==> src/rtl/vga_timing_pkg.sv <==
// Shared 640x480@60 timing constants, horizontal state encoding and error-flag
// bit positions for the VGA sync monitor.
package vga_timing_pkg;

  localparam int DEF_H_VISIBLE = 640;
  localparam int DEF_H_FRONT   = 16;
  localparam int DEF_H_SYNC    = 96;
  localparam int DEF_H_BACK    = 48;
  localparam int DEF_V_VISIBLE = 480;
  localparam int DEF_V_FRONT   = 10;
  localparam int DEF_V_SYNC    = 2;
  localparam int DEF_V_BACK    = 33;
  localparam int DEF_LOCK_FRAMES = 2;

  localparam int DEF_H_TOTAL = DEF_H_VISIBLE + DEF_H_FRONT + DEF_H_SYNC + DEF_H_BACK;
  localparam int DEF_V_TOTAL = DEF_V_VISIBLE + DEF_V_FRONT + DEF_V_SYNC + DEF_V_BACK;

  typedef logic [2:0] h_state_t;
  localparam h_state_t HS_UNKNOWN = 3'd0;
  localparam h_state_t HS_SYNC    = 3'd1;
  localparam h_state_t HS_BACK    = 3'd2;
  localparam h_state_t HS_VIS     = 3'd3;
  localparam h_state_t HS_FRONT   = 3'd4;

  localparam int ERR_HSYNC  = 0;
  localparam int ERR_HBACK  = 1;
  localparam int ERR_HVIS   = 2;
  localparam int ERR_HFRONT = 3;
  localparam int ERR_VSYNC  = 4;
  localparam int ERR_VTOTAL = 5;

  function automatic logic [10:0] sat_inc11(input logic [10:0] v);
    return (v == 11'h7FF) ? v : v + 11'd1;
  endfunction

  function automatic logic [9:0] sat_inc10(input logic [9:0] v);
    return (v == 10'h3FF) ? v : v + 10'd1;
  endfunction

endpackage

==> src/rtl/vga_hline_meter.sv <==
// Horizontal segment tracker: walks sync/back/visible/front per line, measures
// each segment and strobes width errors; also detects loss of hSync.
module vga_hline_meter
  import vga_timing_pkg::*;
#(
  parameter int H_VISIBLE = DEF_H_VISIBLE,
  parameter int H_FRONT   = DEF_H_FRONT,
  parameter int H_SYNC    = DEF_H_SYNC,
  parameter int H_BACK    = DEF_H_BACK
) (
  input  logic        clk,
  input  logic        reset,
  input  logic        hs_rise,
  input  logic        hs_fall,
  input  logic        vis_rise,
  input  logic        vis_fall,
  output logic [3:0]  h_err,
  output logic        timeout,
  output logic [10:0] meas_h_total
);

  localparam int H_TOTAL = H_VISIBLE + H_FRONT + H_SYNC + H_BACK;
  localparam logic [10:0] SYNC_L    = 11'(H_SYNC);
  localparam logic [10:0] BACK_L    = 11'(H_BACK);
  localparam logic [10:0] VIS_L     = 11'(H_VISIBLE);
  localparam logic [10:0] FRONT_L   = 11'(H_FRONT);
  localparam logic [10:0] TOTAL_L   = 11'(H_TOTAL);
  localparam logic [10:0] TIMEOUT_L = 11'(2 * H_TOTAL);

  h_state_t    state_q, state_d;
  logic [10:0] seg_q, seg_d;
  logic [10:0] line_q, line_d;
  logic [10:0] meas_q, meas_d;
  logic        seen_q, seen_d;

  assign timeout      = (line_q == TIMEOUT_L) && !hs_rise;
  assign meas_h_total = meas_q;

  always_comb begin
    state_d = state_q;
    seg_d   = sat_inc11(seg_q);
    h_err   = 4'b0000;
    case (state_q)
      HS_SYNC: begin
        if (hs_fall) begin
          h_err[ERR_HSYNC] = (seg_q != SYNC_L);
          state_d = HS_BACK;
          seg_d   = 11'd1;
        end else if (vis_rise || vis_fall) begin
          h_err[ERR_HSYNC] = 1'b1;
          state_d = HS_UNKNOWN;
        end
      end
      HS_BACK: begin
        // A rise straight out of the back porch is a vertical-blanking line:
        // only the line length can be judged there.
        if (vis_rise) begin
          h_err[ERR_HBACK] = (seg_q != BACK_L);
          state_d = HS_VIS;
          seg_d   = 11'd1;
        end else if (hs_rise) begin
          h_err[ERR_HFRONT] = (line_q != TOTAL_L);
        end else if (vis_fall || hs_fall) begin
          h_err[ERR_HBACK] = 1'b1;
          state_d = HS_UNKNOWN;
        end
      end
      HS_VIS: begin
        if (vis_fall) begin
          h_err[ERR_HVIS] = (seg_q != VIS_L);
          state_d = HS_FRONT;
          seg_d   = 11'd1;
        end else if (vis_rise || hs_fall || hs_rise) begin
          h_err[ERR_HVIS] = 1'b1;
          state_d = HS_UNKNOWN;
        end
      end
      HS_FRONT: begin
        if (hs_rise) begin
          h_err[ERR_HFRONT] = (seg_q != FRONT_L) || (line_q != TOTAL_L);
        end else if (vis_rise || vis_fall || hs_fall) begin
          h_err[ERR_HFRONT] = 1'b1;
          state_d = HS_UNKNOWN;
        end
      end
      default: ;
    endcase
    // Visible ending on the very clock hSync rises means a zero-length front porch.
    if (hs_rise) begin
      if (state_q == HS_VIS && vis_fall) h_err[ERR_HFRONT] = 1'b1;
      state_d = HS_SYNC;
      seg_d   = 11'd1;
    end
    if (timeout) state_d = HS_UNKNOWN;
    line_d = hs_rise ? 11'd1 : sat_inc11(line_q);
    meas_d = (hs_rise && seen_q) ? line_q : meas_q;
    seen_d = seen_q | hs_rise;
  end

  always_ff @(posedge clk) begin
    if (reset) begin
      state_q <= HS_UNKNOWN;
      seg_q   <= 11'd0;
      line_q  <= 11'd0;
      meas_q  <= 11'd0;
      seen_q  <= 1'b0;
    end else begin
      state_q <= state_d;
      seg_q   <= seg_d;
      line_q  <= line_d;
      meas_q  <= meas_d;
      seen_q  <= seen_d;
    end
  end

endmodule

==> src/rtl/vga_sync_monitor.sv <==
// Loop-back VGA timing checker: measures the incoming sync stream, declares lock
// after clean frames and recovers pixel coordinates.
module vga_sync_monitor
  import vga_timing_pkg::*;
#(
  parameter int H_VISIBLE   = DEF_H_VISIBLE,
  parameter int H_FRONT     = DEF_H_FRONT,
  parameter int H_SYNC      = DEF_H_SYNC,
  parameter int H_BACK      = DEF_H_BACK,
  parameter int V_VISIBLE   = DEF_V_VISIBLE,
  parameter int V_FRONT     = DEF_V_FRONT,
  parameter int V_SYNC      = DEF_V_SYNC,
  parameter int V_BACK      = DEF_V_BACK,
  parameter int LOCK_FRAMES = DEF_LOCK_FRAMES
) (
  input  logic        clk,
  input  logic        reset,
  input  logic        hSync,
  input  logic        vSync,
  input  logic        visible,
  output logic        locked,
  output logic        frameErr,
  output logic [5:0]  errFlags,
  output logic [10:0] measHTotal,
  output logic [10:0] measVTotal,
  output logic [9:0]  xOut,
  output logic [9:0]  yOut,
  output logic        pixValid,
  output logic [10:0] frames
);

  localparam int V_TOTAL = V_VISIBLE + V_FRONT + V_SYNC + V_BACK;
  localparam logic [10:0] V_TOTAL_L = 11'(V_TOTAL);
  localparam logic [10:0] V_SYNC_L  = 11'(V_SYNC);
  localparam logic [10:0] V_VIS_L   = 11'(V_VISIBLE);
  localparam logic [10:0] LOCK_L    = 11'(LOCK_FRAMES);

  logic hs_q, vs_q, vis_q, hs_prev_q, vis_prev_q;
  logic hs_rise, hs_fall, vis_rise, vis_fall, boundary;
  logic [3:0] h_err;
  logic timeout;

  logic        line_vs_q, line_vs_d, line_vis_q, line_vis_d, line_vis_now;
  logic [10:0] v_lines_q, v_lines_d, v_sync_q, v_sync_d, v_vis_q, v_vis_d, vis_lines;
  logic [9:0]  y_cnt_q, y_cnt_d, x_cnt_q, x_cnt_d;
  logic [5:0]  sticky_q, sticky_d, flags;
  logic [1:0]  v_err;
  logic        armed_q, armed_d, locked_q, locked_d, frame_err_q, frame_err_d;
  logic [10:0] run_q, run_d, run_inc;
  logic [5:0]  err_flags_q, err_flags_d;
  logic [10:0] meas_v_q, meas_v_d, frames_q, frames_d;
  logic [9:0]  x_out_q, x_out_d, y_out_q, y_out_d;
  logic        pix_valid_q, pix_valid_d;

  assign hs_rise  = hs_q & ~hs_prev_q;
  assign hs_fall  = ~hs_q & hs_prev_q;
  assign vis_rise = vis_q & ~vis_prev_q;
  assign vis_fall = ~vis_q & vis_prev_q;
  assign boundary = hs_rise & vs_q & ~line_vs_q;

  vga_hline_meter #(
    .H_VISIBLE(H_VISIBLE), .H_FRONT(H_FRONT), .H_SYNC(H_SYNC), .H_BACK(H_BACK)
  ) u_hline (
    .clk(clk), .reset(reset),
    .hs_rise(hs_rise), .hs_fall(hs_fall), .vis_rise(vis_rise), .vis_fall(vis_fall),
    .h_err(h_err), .timeout(timeout), .meas_h_total(measHTotal)
  );

  always_comb begin
    line_vs_d    = line_vs_q;
    line_vis_now = line_vis_q | vis_q;
    line_vis_d   = line_vis_now;
    v_lines_d    = v_lines_q;
    v_sync_d     = v_sync_q;
    v_vis_d      = v_vis_q;
    vis_lines    = line_vis_now ? sat_inc11(v_vis_q) : v_vis_q;
    y_cnt_d      = y_cnt_q;
    sticky_d     = sticky_q | {2'b00, h_err};
    v_err        = 2'b00;
    flags        = 6'b0;
    armed_d      = armed_q;
    run_inc      = (run_q >= LOCK_L) ? LOCK_L : run_q + 11'd1;
    run_d        = run_q;
    locked_d     = locked_q;
    frame_err_d  = 1'b0;
    err_flags_d  = err_flags_q;
    meas_v_d     = meas_v_q;
    frames_d     = frames_q;
    if (hs_rise) begin
      line_vs_d  = vs_q;
      line_vis_d = 1'b0;
      if (boundary) begin
        v_err[0] = (v_sync_q != V_SYNC_L);
        v_err[1] = (v_lines_q != V_TOTAL_L) || (vis_lines != V_VIS_L);
        flags    = sticky_q | {v_err, h_err};
        sticky_d = 6'b0;
        // An unarmed boundary only opens the first measured frame.
        if (armed_q) begin
          err_flags_d = flags;
          meas_v_d    = v_lines_q;
          if (|flags) begin
            frame_err_d = 1'b1;
            run_d       = 11'd0;
            locked_d    = 1'b0;
          end else begin
            run_d = run_inc;
            if (run_inc == LOCK_L) locked_d = 1'b1;
            if (locked_q) frames_d = frames_q + 11'd1;
          end
        end
        armed_d   = 1'b1;
        v_lines_d = 11'd1;
        v_sync_d  = 11'd1;
        v_vis_d   = 11'd0;
        y_cnt_d   = 10'd0;
      end else begin
        v_lines_d = sat_inc11(v_lines_q);
        v_sync_d  = vs_q ? sat_inc11(v_sync_q) : v_sync_q;
        v_vis_d   = vis_lines;
        y_cnt_d   = line_vis_now ? sat_inc10(y_cnt_q) : y_cnt_q;
      end
    end
    if (timeout) begin
      locked_d = 1'b0;
      run_d    = 11'd0;
      armed_d  = 1'b0;
    end
    if (vis_q) begin
      x_out_d = x_cnt_q;
      x_cnt_d = sat_inc10(x_cnt_q);
    end else begin
      x_out_d = 10'd0;
      x_cnt_d = 10'd0;
    end
    y_out_d     = y_cnt_q;
    pix_valid_d = locked_q & vis_q;
  end

  always_ff @(posedge clk) begin
    if (reset) begin
      hs_q <= 1'b0; vs_q <= 1'b0; vis_q <= 1'b0;
      hs_prev_q <= 1'b0; vis_prev_q <= 1'b0;
      line_vs_q <= 1'b0; line_vis_q <= 1'b0;
      v_lines_q <= 11'd0; v_sync_q <= 11'd0; v_vis_q <= 11'd0;
      y_cnt_q <= 10'd0; x_cnt_q <= 10'd0;
      sticky_q <= 6'b0; armed_q <= 1'b0; run_q <= 11'd0;
      locked_q <= 1'b0; frame_err_q <= 1'b0; err_flags_q <= 6'b0;
      meas_v_q <= 11'd0; frames_q <= 11'd0;
      x_out_q <= 10'd0; y_out_q <= 10'd0; pix_valid_q <= 1'b0;
    end else begin
      hs_q <= hSync; vs_q <= vSync; vis_q <= visible;
      hs_prev_q <= hs_q; vis_prev_q <= vis_q;
      line_vs_q <= line_vs_d; line_vis_q <= line_vis_d;
      v_lines_q <= v_lines_d; v_sync_q <= v_sync_d; v_vis_q <= v_vis_d;
      y_cnt_q <= y_cnt_d; x_cnt_q <= x_cnt_d;
      sticky_q <= sticky_d; armed_q <= armed_d; run_q <= run_d;
      locked_q <= locked_d; frame_err_q <= frame_err_d; err_flags_q <= err_flags_d;
      meas_v_q <= meas_v_d; frames_q <= frames_d;
      x_out_q <= x_out_d; y_out_q <= y_out_d; pix_valid_q <= pix_valid_d;
    end
  end

  assign locked     = locked_q;
  assign frameErr   = frame_err_q;
  assign errFlags   = err_flags_q;
  assign measVTotal = meas_v_q;
  assign xOut       = x_out_q;
  assign yOut       = y_out_q;
  assign pixValid   = pix_valid_q;
  assign frames     = frames_q;

endmodule

==> config.mk <==
export PLATFORM = asap7
export DESIGN_NAME = vga_sync_monitor
export DESIGN_NICKNAME = d
export VERILOG_FILES = /design/src/rtl/vga_timing_pkg.sv /design/src/rtl/vga_hline_meter.sv /design/src/rtl/vga_sync_monitor.sv
export SDC_FILE = /design/constraint.sdc
export NUM_CORES = 1
export LEC_CHECK = 0
export ABC_AREA = 0
export BUFFER_PORTS_ARGS = -buffer_cell BUFx2_ASAP7_75t_R
export CAP_MARGIN = 30
export CORE_ASPECT_RATIO = 1.2
export CORE_MARGIN = 1
export CORE_UTILIZATION = 40
export CORNER = BC
export DETAILED_ROUTE_END_ITERATION = 10
export GPL_TIMING_DRIVEN = 0
export PLACE_DENSITY = 0.59
export SLEW_MARGIN = 10
export SYNTH_ARGS = -nofsm -noshare
export SYNTH_HDL_FRONTEND = slang
export SYNTH_SLANG_ARGS = --single-unit
==> constraint.sdc <==
# times in ps, capacitances in fF
create_clock -name clk -period 360 [get_ports clk]
set_input_delay 72 -clock clk [delete_from_list [all_inputs] [get_ports clk]]
set_output_delay 72 -clock clk [all_outputs]
set_load 1 [all_outputs]
## Word-level counts from Yosys, hierarchy flattened

Cells that the tools add are included.

- Add/sub/neg operators: 9
- $lt $le $gt $ge: 1
- Equal/unequal tests: 33
- Muxes and demuxes: 52
- Bitwise gates (word level): 20
- Reductions and logical operators: 31

Operators by type and width:

| operator | number |
|---|---|
| $mux 11 | 14 |
| $add 11x1->11 const B | 7 |
| $eq 11x11->1 const B | 6 |
| $ne 11x10->1 const B | 3 |
| $pmux 11 s3 | 1 |
| $mux 10 | 3 |
| $mux 1 | 23 |
| $mux 3 | 7 |
| $add 10x1->10 const B | 2 |
| $eq 10x10->1 const B | 2 |
| $reduce_and 5->1 | 3 |
| $mux 6 | 2 |
| $ne 4x2->1 const B | 3 |
| $pmux 3 s4 | 1 |
| $eq 11x2->1 const B | 1 |
| $ge 11x2->1 const B | 1 |
| $ne 11x2->1 const B | 1 |
| $ne 11x5->1 const B | 1 |
| $ne 11x6->1 const B | 1 |
| $ne 11x7->1 const B | 1 |
| $ne 11x9->1 const B | 1 |
| $ne 3x1->1 const B | 3 |
| $not 1->1 | 9 |
| $reduce_and 3->1 | 3 |
| other kinds (23) | 47 |

- Bits in registers: 166
- Input port bits: 5
- Output and inout port bits: 62
- Logic and storage cells: 177

## Logic depth before layout (Yosys ltp)

Gate-level depths: netlist (run 1).

- Depth in word-level cells: 13
- Gate-level depth with buffers: 9
- Gate-level depth less buffers: 7

## By module

From an unflattened synthesis (run 1), not the netlist that was laid out.

- Cell total of the unflattened synthesis: 824
- Area total of the unflattened synthesis: 106.580 µm²

By module, submodules not included:

| module | times used | cells an instance | area an instance (µm²) | sequential area each (µm²) |
|---|---|---|---|---|
| vga_sync_monitor | 1 | 592 | 77.755 | 34.409 |
| vga_hline_meter | 1 | 232 | 28.825 | 10.789 |

## Worst setup path before layout (run 1)

No wires, ideal clock.

- Kind: register to register
- Start point: reg v_vis_q[1]
- End point: reg frames_q[6], in the netlist frames[6]
- Setup time: 15.2 ps
- Data arrival time: 258.2 ps
- Data required time: 344.8 ps
- Slack: 86.6 ps
- Stages on the path, launching flop included: 9
- Buffers on the path: 1
- Period minus slack after synthesis: 273.4 ps
- Cells stage by stage: DFFHQNx1 OR4x2 BUFx6f OR2x2 XNOR2x2 AND4x1 AND5x2 AO31x2 AND3x2

- Word-level cells in the longest chain between the ends: 9
- Elaborated cells on any way between the ends: 10
- Those cells by class: add/sub (1); eq/ne (2); mux (2); bitwise (2); reduce/logical (3)

Ends and longest elaborated chain:

| element | RTL line | RTL |
|---|---|---|
| start: declaration | vga_sync_monitor.sv:44 | `logic [10:0] v_lines_q, v_lines_d, v_sync_q, v_sync_d, v_vis_q, v_vis_d, vis_lines;` |
| start signal: assignment | vga_sync_monitor.sv:154 | `v_lines_q <= v_lines_d; v_sync_q <= v_sync_d; v_vis_q <= v_vis_d;` |
| $add 11x1->11 / $eq 11x11->1 (equally long branches) | vga_timing_pkg.sv:33 | `return (v == 11'h7FF) ? v : v + 11'd1;` |
| $mux 11 | vga_timing_pkg.sv:33 |  |
| $mux 11 * | vga_sync_monitor.sv:76 | `vis_lines = line_vis_now ? sat_inc11(v_vis_q) : v_vis_q;` |
| $ne 11x9->1 * | vga_sync_monitor.sv:94 | `v_err[1] = (v_lines_q != V_TOTAL_L) \|\| (vis_lines != V_VIS_L);` |
| $logic_or 1x1->1 * | vga_sync_monitor.sv:94 |  |
| $or 6x6->6 * | vga_sync_monitor.sv:95 | `flags = sticky_q \| {v_err, h_err};` |
| $reduce_or 6->1 * | vga_sync_monitor.sv:101 | `if (\|flags) begin` |
| $not 1->1 (no source line) * | - |  |
| $reduce_and 5->1 (no source line) * | - |  |
| end signal: assignment | vga_sync_monitor.sv:158 | `meas_v_q <= meas_v_d; frames_q <= frames_d;` |
| end: declaration | vga_sync_monitor.sv:51 | `logic [10:0] meas_v_q, meas_v_d, frames_q, frames_d;` |

Every way passes the cells marked *; elsewhere a longest branch is shown, timed or not.
A chain may end at the register's enable or synchronous reset.

## Worst setup path after layout (run 1)

- Start point: reg v_vis_q[1]
- End point: reg frames_q[5], in the netlist frames[5]

The elaborated chain is that of the path after synthesis.

==> results of run 1 <==
[sequential cells by signal, indices dropped and copies added (netlist names), 10 cells and up]
name,count
u_hline.line_q,11
yOut,10
xOut,10
x_cnt_q,10
u_hline.seg_q,11
y_cnt_q,10
v_vis_q,11
v_sync_q,11
u_hline.meas_h_total,11
frames,11
v_lines_q,11
measVTotal,11
[cell type report]
| type | instances | area share [%] |
|---|---|---|
| plain buffers | 45 | 2.85 |
| clock buffers | 20 | 3.00 |
| clock inverters | 11 | 1.18 |
| inverters | 117 | 4.10 |
| multi-input cells | 538 | 45.7 |
| flip-flops and latches | 155 | 36.2 |
| well taps | 134 | 3.13 |
| repair buffers | 65 | 3.80 |
[power by group through the flow]
stage | clock network, mW | logic, mW | registers, mW
2_1_floorplan | 0 | 0.0899 | 0.693
3_3_place_gp | 0 | 0.105 | 0.695
3_5_place_dp | 0 | 0.105 | 0.695
5_1_grt | 0.616 | 0.110 | 0.674
6_report | 0.589 | 0.105 | 0.674
4_1_cts | 0.597 | 0.105 | 0.674
[metrics by stage]
stage / hold WS, ps / instances / total power, mW
6_report: 21.3 / 1085 / 1.37
5_1_grt: 17.0 / 1085 / 1.40
4_1_cts: 19.2 / 1085 / 1.38
3_5_place_dp: 37.8 / 1054 / 0.800
3_3_place_gp: 37.3 / 1054 / 0.800
2_1_floorplan: 36.1 / 855 / 0.783
[layer usage]
| layer | vias to the layer above | global-route usage, % |
|---|---|---|
| M1 | 3119 | - |
| M2 | 4150 | 17.7 |
| M3 | 261 | 16.1 |
| M4 | 62 | 1.73 |
| M5 | 0 | 2.17 |
| M6 | 0 | 0 |
| M7 | - | 0 |
[cell families (layout without fill, tap and decap cells)]
group | count (synthesis) | after routing
AO/OA/AOI/OAI | 167 | 167
XOR/XNOR | 23 | 23
buffers and inverters | 162 | 258
flip-flops | 155 | 155
AND/OR/NAND/NOR | 348 | 348
[how the worst max path moves through the flow]
stage / from / end / slack (ps) / depth (start not counted)
floorplan: v_vis_q[1] / frames[6] / 87 / 8
global placement: v_vis_q[1] / frames[6] / 68 / 8
detailed placement: v_vis_q[1] / frames[5] / 68 / 8
CTS: v_vis_q[1] / frames[5] / 72 / 8
global route: v_vis_q[1] / frames[5] / 65 / 7
finish: v_vis_q[1] / frames[5] / 69 / 8
[layout by cell type, fill, tap and decap left out, drive strengths merged, types with 2 or more instances in the layout]
cell type  count
AND2          38
AND3          47
AND4          14
AND5          17
AO21          26
AO211          2
AO221          3
AO31           6
AO32           6
AOI21         15
BUF          130
CKINVDC        2
DFFHQN       155
INV          126
NAND2         54
NAND3          3
NOR2          53
NOR3          10
OA21          22
OA211         47
OA31           3
OAI21         30
OAI22          2
OR2           23
OR3           48
OR4           21
OR5           20
XNOR2         15
XOR2           8
==> metrics.cfg, run 1 <==
[run_status]
status = finished clean

[setup_path]
r2r_end = frames[5]
crit_type = reg -> reg
endpoint_kind = register
max_stage_delay_ps = 53
crit_chain = OR4x2, BUFx6f, OR2x2, XNOR2x2, AND4x1, AND5x2, AO31x2, AND3x2
r2r-start = v_vis_q[1]
cpLargestDelayFamily = simple AND/OR/NAND/NOR gates
path_buf_inv = 1
reg2reg_depth = 8
r2r_setup_slack_ps = 69
crit_arrival_ps = 346
crit_fanout = 10
slowest_stage = DFFHQNx1
cp.required_ps = 414
worst_setup_path_start_kind = register

[synth]
yosysTopAreaCell = DFFHQNx1
synth_fp_nets = 860
ys.flop_type = DFFHQNx1
synth.top_cells.by_count = 155 x DFFHQNx1, 117 x INVx1, 54 x NAND2x1
yosys-top-cells-area = DFFHQNx1 41%, OA211x2 4.9%, INVx1 4.6%, NAND2x1 4.3%, NOR2x1 4.2%
synth_comb_area_leader = simple AND/OR/NAND/NOR gates
ys_types = 41
avgSynthCellArea_um2 = 0.130
synth-simple-area-share_pct = 30.0
netlist_instances = 855
yosys_register_bits = 155
netlist_area_um2 = 111
synth-compound-area-share_pct = 18.0
yosysMostFrequentCell = DFFHQNx1
synthXorXnorAreaFrac_pct = 3.36
synth-seq-area-share_pct = 40.7
ys_async_sr_fraction_pct = 0
yosysWarnings = 1
synth_top_area_share_pct = 40.7
synth_adder_area_share_pct = 0

[power_and_ir_drop]
cellPowerDensity_nw_per_um2 = 11000
p_clk_share_pct = 43.1
ir_drop_uv = 3930
p_leak_nw = 79.1
switching_share_pct = 25.5
intPower_mw = 1.02
p_seq_share_pct = 49.3
power.net_switching_mw = 0.348
comb_power_share_pct = 7.7

[clocking]
cts_hold_buf = 0
cts_tree = built
insertion_delay_ps = 64
post_cts_resized = 0
cts_setup_buffers = 0
cts_max_path_buffers = 2
htreeDepth = 4
cts_buffers = 17
clock_sinks = 155
clkSlewWorstSetupHoldPaths_ps = 13
cts_root_buf = BUFx4

[detailed_routing]
drc = 0
wl_m2_um = 922
drtPass1Iterations = 4
wl_m4_um = 101
wl_mm = 2.19
drtIter0Drc = 215
wl_m3_mm = 1.11
top_layer = M5
wire_per_inst_um = 2.02
viasPerCell = 7.00
ant_nets = 0
via_count = 7592

[cells_and_area]
finalInstanceArea_um2 = 125
nNetsFinal = 944
multiInputGateArea_um2 = 57.1
final-seq-area_um2 = 45.2
n_fill_cell = 1480
syn_to_final_growth_pct = 12.5
antennaDiodeCount = 0
drive_above_1_share_pct = 32.9
final_core_util_pct = 45.5

[placement]
place_ws_ps = 68.4
gp_congestion = 0.585
dp_hpwl_mm = 1.63
place.port_buffers = 65
place_area_um2 = 120

[die]
core_area_um2 = 274
rows = 67
die_w_um = 17.2
io_pins = 67
dieHeight_um = 20.2
fp.dieArea_um2 = 348
start_util_pct = 40.4

[grt]
grt_pass1_vias = 7071
grt_start_max_net_pins = 17
grt_overflow = 0
track_usage_pct = 7.77
grt_pass1_wl_mm = 3.50

[timing]
rsz0062_at_grt = no
skew_ps = 4.80
fmax_mhz = 3440
hold_viol_final = 0
tightestPinTransition_ps = 69.3
finalCritPeriodShare_pct = 80.9
final-setup-viol-count = 0
relSlewSlack_pct = 78.4
post-route-min-period_ps = 291
drv_slew = 0
tns_ps = 0
fin_ws_ps = 68.9

[worst_hold_path]
hold_end = vis_q
hold_class = in -> reg
whs_path_depth = 2
min_from = visible

[run]
drv_cap = 0

No activity file was read; power rests on OpenSTA's default activity.
==> run 2, diff against run 1 <==
--- a/config.mk
+++ b/config.mk
@@ -5,7 +5,7 @@
 export SDC_FILE = /design/constraint.sdc
 export NUM_CORES = 1
 export LEC_CHECK = 0
-export ABC_AREA = 0
+export ABC_AREA = 1
 export BUFFER_PORTS_ARGS = -buffer_cell BUFx2_ASAP7_75t_R
 export CAP_MARGIN = 30
 export CORE_ASPECT_RATIO = 1.2
==> constraint.sdc (replaced) <==
# times in ps, capacitances in fF
create_clock -name clk -period 285 [get_ports clk]
set_input_delay 57 -clock clk [delete_from_list [all_inputs] [get_ports clk]]
set_output_delay 57 -clock clk [all_outputs]
set_load 1 [all_outputs]
==> run 2 against run 1 <==
Combinational power down 5%; maximum frequency up 7.7%; cell count grew 3.1%; hold slack got worse by 17 ps; first-iteration DRC count fell by 44%; register-to-register slack worse by 54 ps; global-route usage fell by 0.69 points; non-clock buffer count is 17 lower; die area rose by 3.1%; highest routed layer unchanged.
==> metrics.cfg, run 2 <==
[timing]
finalCritPeriodShare_pct = 94.8  ; +14 points
relSlewSlack_pct = 76.7  ; -1.7 points
post-route-min-period_ps = 270  ; -20.9 ps
drv_slew = 0  ; unchanged
final-setup-viol-count = 0  ; unchanged
tightestPinTransition_ps = 74.7  ; +5.43 ps
fin_hold_ws_ps = 4.52  ; -16.8 ps
skew_ps = 4.42  ; -0.380 ps
fmax_mhz = 3700  ; +7.7%
tns_ps = 0  ; unchanged
hold_viol_final = 0  ; unchanged
rsz0062_at_grt = no

[detailed_routing]
wire_per_inst_um = 1.79  ; -11%
drc = 0  ; unchanged
wl_m2_um = 843  ; -8.6%
wl_mm = 2.00  ; -8.7%
viasPerCell = 6.24  ; -11%
via_count = 6977  ; -8.1%
wl_m3_mm = 1.01  ; -9.2%
drtPass1Iterations = 3  ; -1
drtIter0Drc = 121  ; -44%
ant_nets = 0  ; unchanged
top_layer = M5
wl_m4_um = 109  ; +7.9%

[power_and_ir_drop]
comb_power_share_pct = 5.7  ; -2.0 points
p_seq_share_pct = 48.2  ; -1.1 points
cellPowerDensity_nw_per_um2 = 13500  ; +23%
intPower_mw = 1.29  ; +27%
switching_share_pct = 26.3  ; +0.82 points
ir_drop_uv = 4770  ; +21%
p_total_mw = 1.75  ; +28%
p_leak_nw = 83.3  ; +5.3%
power.net_switching_mw = 0.460  ; +32%
p_clk_share_pct = 46.1  ; +3.0 points

[setup_path]
crit_type = reg -> reg
r2r-start = vis_q
crit_fanout = 10  ; unchanged
worst_setup_path_start_kind = register
r2r_setup_slack_ps = 15  ; -54 ps
r2r_end = frames[4]
cp.required_ps = 335  ; -79 ps
reg2reg_depth = 12  ; +4
crit_arrival_ps = 320  ; -25 ps
endpoint_kind = register

[synth]
synth_top_area_share_pct = 39.4  ; -1.3 points
yosysTopAreaCell = DFFHQNx1
yosysMostFrequentCell = INVx1
yosys_register_bits = 155  ; unchanged
ys.flop_type = DFFHQNx1
netlist_area_um2 = 115  ; +3.4%
synth_fp_nets = 889  ; +3.4%
synth.top_cells.by_count = 167 x INVx1, 155 x DFFHQNx1, 69 x NAND2x1
netlist_instances = 884  ; +3.4%
yosysWarnings = 1  ; unchanged
avgSynthCellArea_um2 = 0.130  ; about the same
synth-seq-area-share_pct = 39.4  ; -1.3 points
ys_async_sr_fraction_pct = 0  ; unchanged
yosys-top-cells-area = DFFHQNx1 39%, INVx1 6.4%, AOI21x1 5.5%, NAND2x1 5.3%, NOR2x1 5.2%
ys_types = 39  ; -4.9%

[cells_and_area]
drive_above_1_share_pct = 31.6  ; -1.3 points
final_common_cell = INVx1
n_fill_cell = 1444  ; -2.4%
antennaDiodeCount = 0  ; unchanged
mostFrequentLayoutCells = 167 x INVx1, 155 x DFFHQNx1, 86 x BUFx2
syn_to_final_growth_pct = 13.3
multiInputGateArea_um2 = 58.4  ; +2.3%
stdcell_count = 1119  ; +3.1%
finalInstanceArea_um2 = 130  ; +4.1%
final-seq-area_um2 = 45.2  ; unchanged
nNetsFinal = 975  ; +3.3%

[die]
fp.dieArea_um2 = 359  ; +3.1%
rows = 68  ; +1.5%
io_pins = 67  ; unchanged
core_area_um2 = 283  ; +2.9%
dieHeight_um = 20.6  ; +1.5%
start_util_pct = 40.6  ; +0.19 points
die_w_um = 17.5  ; +1.5%

[grt]
track_usage_pct = 7.08  ; -0.69 points
grt_pass1_vias = 6801  ; -3.8%
grt_pass1_wl_mm = 3.30  ; -5.9%
grt_overflow = 0  ; unchanged
grt_start_max_net_pins = 17  ; unchanged

[worst_hold_path]
whs_path_depth = 2  ; unchanged
hold_class = in -> reg
min_from = hSync
hold_end = hs_q

[clocking]
clock_sinks = 155  ; unchanged
cts_max_path_buffers = 2  ; unchanged
cts_setup_buffers = 0  ; unchanged
clkSlewWorstSetupHoldPaths_ps = 16  ; +3 ps
cts_tree = built
cts_buffers = 17  ; unchanged
htreeDepth = 4  ; unchanged
insertion_delay_ps = 64  ; about the same
cts_root_buf = BUFx4

[placement]
place.port_buffers = 66  ; +1.5%
dp_hpwl_mm = 1.54  ; -5.0%
place_area_um2 = 124  ; +3.3%
gp_congestion = 0.552  ; -5.6%
dpl.cell_count = 1086  ; +3.0%

[run_status]
status = finished clean

[run]
drv_cap = 0  ; unchanged

## run 2: changes by cell type in the layout (fill, tap and decap cells not counted), sizes merged, moves of 18 or more
cell and delta:
INV +62, OR3 -48, AOI21 +39, OA211 -35, OA21 +31, NOR2 +29
XOR2 +27, NAND2 +25, NAND3 +25, OR2 -21, BUF -18, OR4 -18
## run 2: cell families after synthesis
family	Yosys count	share of synthesized area, %
AOI/OAI and AO/OA	199	19.4
xor gates and xnor gates	36	5.05
DFF	155	39.4
and+or+nand+nor	288	26.4
buffers and inverters	206	9.73
## run 2: area by class of cell
type	instances	share of cell area (%)
multi-input combinational	523	44.9
inverter	180	6.25
clock buffer	19	2.95
tap	136	3.05
sequential	155	34.8
clock inverter	13	1.94
buffer	26	2.35
timing repair buffer	67	3.76
## run 2: metal layers
| metal | global-route usage, % | vias to the layer above |
|---|---|---|
| M1 | - | 2974 |
| M2 | 15.7 | 3759 |
| M3 | 14.6 | 199 |
| M4 | 2.34 | 45 |
| M5 | 1.74 | 0 |
| M6 | 0 | 0 |
| M7 | 0 | - |
## run 2: critical path, cell delays in order, from the launching register on
cell	delay, ps
DFFHQNx1	56
INVx2	11
NOR2x2	14
NOR3x1	24
AO21x1	23
OAI21x1	16
NOR2x1	13
NAND3x1	21
NOR3x2	21
INVx2	15
BUFx16f	19
OAI21x1	9
AOI21x1	8
## run 2: timing repair
action,CTS,global route
gates resized for setup,0,0
endpoints found under the setup margin,0,0
hold buffers,0,1
hold endpoints to repair,0,1
## run 2: worst max-delay path by stage
stage	endpoint	startpoint	slack [ps]	depth (start not counted)
finish	frames[4]	vis_q	15	12
detailed placement	frames[5]	v_vis_q[2]	15	12
CTS	frames[5]	hs_q	15	12
global placement	frames[5]	v_vis_q[2]	15	12
global route	frames[6]	vis_q	2	12
floorplan	v_lines_q[6]	v_lines_q[1]	32	11
## run 2: stage by stage
step	setup WS [ps]	util, %
after global placement	15.2	43.7
after global routing	1.95	46.0
after detailed placement	14.7	43.7
after floorplan	32.2	-
final	14.8	46.0
after CTS	15.3	46.0
## run 2: power by group through the flow
stage | sequential [mW] | combinational [mW] | clock [mW]
floorplan | 0.869 | 0.0843 | 0
global placement | 0.870 | 0.100 | 0
detailed placement | 0.870 | 0.100 | 0
CTS | 0.844 | 0.101 | 0.818
global route | 0.843 | 0.106 | 0.843
finish | 0.843 | 0.0997 | 0.807
==> run 3, diff against run 2 <==
--- a/config.mk
+++ b/config.mk
@@ -8,14 +8,19 @@
 export ABC_AREA = 1
 export BUFFER_PORTS_ARGS = -buffer_cell BUFx2_ASAP7_75t_R
 export CAP_MARGIN = 30
+export CELL_PAD_IN_SITES_DETAIL_PLACEMENT = 1
+export CELL_PAD_IN_SITES_GLOBAL_PLACEMENT = 1
 export CORE_ASPECT_RATIO = 1.2
 export CORE_MARGIN = 1
 export CORE_UTILIZATION = 40
 export CORNER = BC
 export DETAILED_ROUTE_END_ITERATION = 10
 export GPL_TIMING_DRIVEN = 0
-export PLACE_DENSITY = 0.59
+export MAX_ROUTING_LAYER = M5
+export PLACE_DENSITY = 0.7
 export SLEW_MARGIN = 10
 export SYNTH_ARGS = -nofsm -noshare
 export SYNTH_HDL_FRONTEND = slang
+export SYNTH_HIERARCHICAL = 1
+export SYNTH_MINIMUM_KEEP_SIZE = 0
 export SYNTH_SLANG_ARGS = --single-unit
==> run 3 against run 2 <==
Setup slack got worse by 7.4 ps; clock skew fell by 0.20 ps; register-to-register slack got worse by 7 ps; design area rose by 2.2%; wire length rose by 6.5%; sequential share of layout area fell by 0.72 points; combinational power rose by 10%; global-route usage rose by 2.5 points; cell count rose by 2.4%.
==> metrics.cfg, run 3 <==
[run_status]
status = finished clean

[power_and_ir_drop]
p_total_mw = 1.88  ; +7.3%
p_leak_nw = 85.7  ; +2.9%
ir_drop_uv = 4790  ; +0.53%
cellPowerDensity_nw_per_um2 = 14100  ; +5.0%

[synth]
ys_types = 41  ; +5.1%
yosysMostFrequentCell = INVx1
synth.top_cells.by_count = 166 x INVx1, 155 x DFFHQNx1, 92 x NOR2x1
yosysTopAreaCell = DFFHQNx1
yosys-top-cells-area = DFFHQNx1 39%, NOR2x1 6.9%, INVx1 6.3%, AOI21x1 5.9%, NAND2x1 5.1%
yosys_register_bits = 155  ; unchanged
netlist_area_um2 = 116  ; +0.95%
yosysWarnings = 33  ; +32
netlist_instances = 899  ; +1.7%
avgSynthCellArea_um2 = 0.129  ; -0.73%
synth_fp_nets = 904  ; +1.7%
ys_async_sr_fraction_pct = 0  ; unchanged
ys.flop_type = DFFHQNx1
synth-seq-area-share_pct = 39.0  ; -0.37 points
synth_top_area_share_pct = 39.0  ; -0.37 points

[timing]
hold_viol_final = 0  ; unchanged
rsz0062_at_grt = yes
tightestPinTransition_ps = 90.9  ; +16.2 ps
fmax_mhz = 3600  ; -2.7%
drv_slew = 0  ; unchanged
relSlewSlack_pct = 71.6  ; -5.1 points
skew_ps = 4.22  ; -0.203 ps
post-route-min-period_ps = 278  ; +7.38 ps
finalCritPeriodShare_pct = 97.4  ; +2.6 points
final-setup-viol-count = 0  ; unchanged
fin_hold_ws_ps = 6.83  ; +2.30 ps
fin_ws_ps = 7.41  ; -7.38 ps
tns_ps = 0  ; unchanged

[setup_path]
r2r-start = hs_q
r2r_setup_slack_ps = 7  ; -7 ps
cpLargestDelayFamily = simple AND/OR/NAND/NOR gates
path_buf_inv = 3  ; unchanged
cp.depth = 14  ; +2
r2r_end = frames[6]
reg2reg_depth = 14  ; +2
crit_type = reg -> reg
worst_setup_path_start_kind = register
crit_arrival_ps = 330  ; +10 ps
critPathLaunch = hs_q
crit_end = frames[6]
crit_fanout = 9  ; -1
slowest_stage = DFFHQNx1
cp.required_ps = 337  ; +2 ps
max_stage_delay_ps = 41  ; -15 ps
crit_chain = INVx2, AND2x4, AND5x1, NAND2x1, OAI21x1, OAI21x1, NOR2x1, AND4x1, AND2x4, INVx4, NOR3x2, BUFx6f, NAND3x1, AOI21x1
endpoint_kind = register

[clocking]
cts_root_buf = BUFx4
cts_max_path_buffers = 2  ; unchanged
cts_hold_buf = 0  ; unchanged
cts_tree = built
htreeDepth = 4  ; unchanged
cts_buffers = 17  ; unchanged
insertion_delay_ps = 63  ; about the same
clkSlewWorstSetupHoldPaths_ps = 13  ; -3 ps
clock_sinks = 155  ; unchanged

[placement]
dp_hpwl_mm = 1.63  ; +5.7%
place.port_buffers = 66  ; unchanged
place_ws_ps = -22.3  ; -37.1 ps
place_area_um2 = 125  ; +1.2%
gp_congestion = 0.602  ; +8.9%
dpl.cell_count = 1101  ; +1.4%

[die]
start_util_pct = 40.7  ; +0.10 points
fp.dieArea_um2 = 362  ; +0.85%
rows = 68  ; unchanged
io_pins = 67  ; unchanged
dieHeight_um = 20.6  ; +0.43%
core_area_um2 = 285  ; +0.70%
die_w_um = 17.5  ; +0.42%

[cells_and_area]
syn_to_final_growth_pct = 14.6
final_core_util_pct = 46.7  ; +0.67 points
stdcell_count = 1146  ; +2.4%
mostFrequentLayoutCells = 163 x INVx1, 153 x DFFHQNx1, 91 x NOR2x1
final_common_cell = INVx1
nNetsFinal = 1002  ; +2.8%
final-seq-area_um2 = 45.2  ; about the same
antennaDiodeCount = 0  ; unchanged
drive_above_1_share_pct = 31.0  ; -0.65 points
multiInputGateArea_um2 = 60.6  ; +3.7%
n_fill_cell = 1836  ; +27%
finalInstanceArea_um2 = 133  ; +2.2%

[grt]
grt_overflow = 0  ; unchanged
m3_usage_pct = 15.1  ; +0.55 points
grt.busiest_layer = M2
track_usage_pct = 9.53  ; +2.5 points
m4_usage_pct = 1.72  ; -0.62 points
grt_pass1_vias = 7133  ; +4.9%
grt_pass1_wl_mm = 3.43  ; +4.2%
grt_use_m2_pct = 16.8  ; +1.1 points
grt_start_max_net_pins = 17  ; unchanged

[detailed_routing]
wire_per_inst_um = 1.86  ; +3.9%
via_count = 7221  ; +3.5%
wl_mm = 2.13  ; +6.5%
wl_m2_um = 928  ; +10%
wl_m4_um = 68  ; -38%
drc = 0  ; unchanged
viasPerCell = 6.30  ; +1.1%
drtIter0Drc = 94  ; -22%
drtPass1Iterations = 3  ; unchanged
ant_nets = 0  ; unchanged
wl_m3_mm = 1.08  ; +7.0%

[worst_hold_path]
hold_class = in -> reg

[run]
drv_cap = 0  ; unchanged

[run 3: routing by layer]
metal	up-vias	share of wire, %
M1	3044	-
M2	3951	44
M3	159	51
M4	67	3.2
M5	0	2.5
M6	0	0
M7	-	0
[run 3: cell families after synthesis]
kind of cell | count (synthesis) | synth area share [%]
AOI/OAI and AO/OA | 201 | 19.7
xor gates and xnor gates | 30 | 4.15
buffers and inverters | 202 | 9.08
DFF | 155 | 39.0
and+or+nand+nor | 311 | 28.1
[run 3: worst min-delay path by stage]
stage / from / to / slack (ps) / cells past startpoint
2_1_floorplan: locked / locked / 34 / 1
3_3_place_gp: locked / locked / 35 / 1
3_5_place_dp: locked / locked / 35 / 1
4_1_cts: visible / vis_q / 4 / 2
5_1_grt: visible / vis_q / 3 / 2
6_report: visible / vis_q / 7 / 2
[run 3: what timing repair did]
action                                  4_1_cts  5_1_grt
endpoints found under the setup margin       14       13
setup buffers                                 4       10
gates resized for setup                       7        7
gates cloned                                  1        0
pin swaps                                     2        8
[run 3: cell type report]
type	count	area share [%]
multi-input combinational	542	45.6
sequential	155	34.1
inverter	180	6.25
timing repair buffer	81	4.70
clock buffer	27	4.43
tap	136	2.99
buffer	20	1.66
clock inverter	5	0.297
[run 3: report_power, final]
part | total, mW | switching [mW] | leakage, nW | internal (mW)
sequential | 0.844 | 0.0104 | 25.6 | 0.833
clock | 0.924 | 0.332 | 5.94 | 0.591
combinational | 0.110 | 0.0680 | 54.2 | 0.0419
total | 1.88 | 0.411 | 85.7 | 1.47
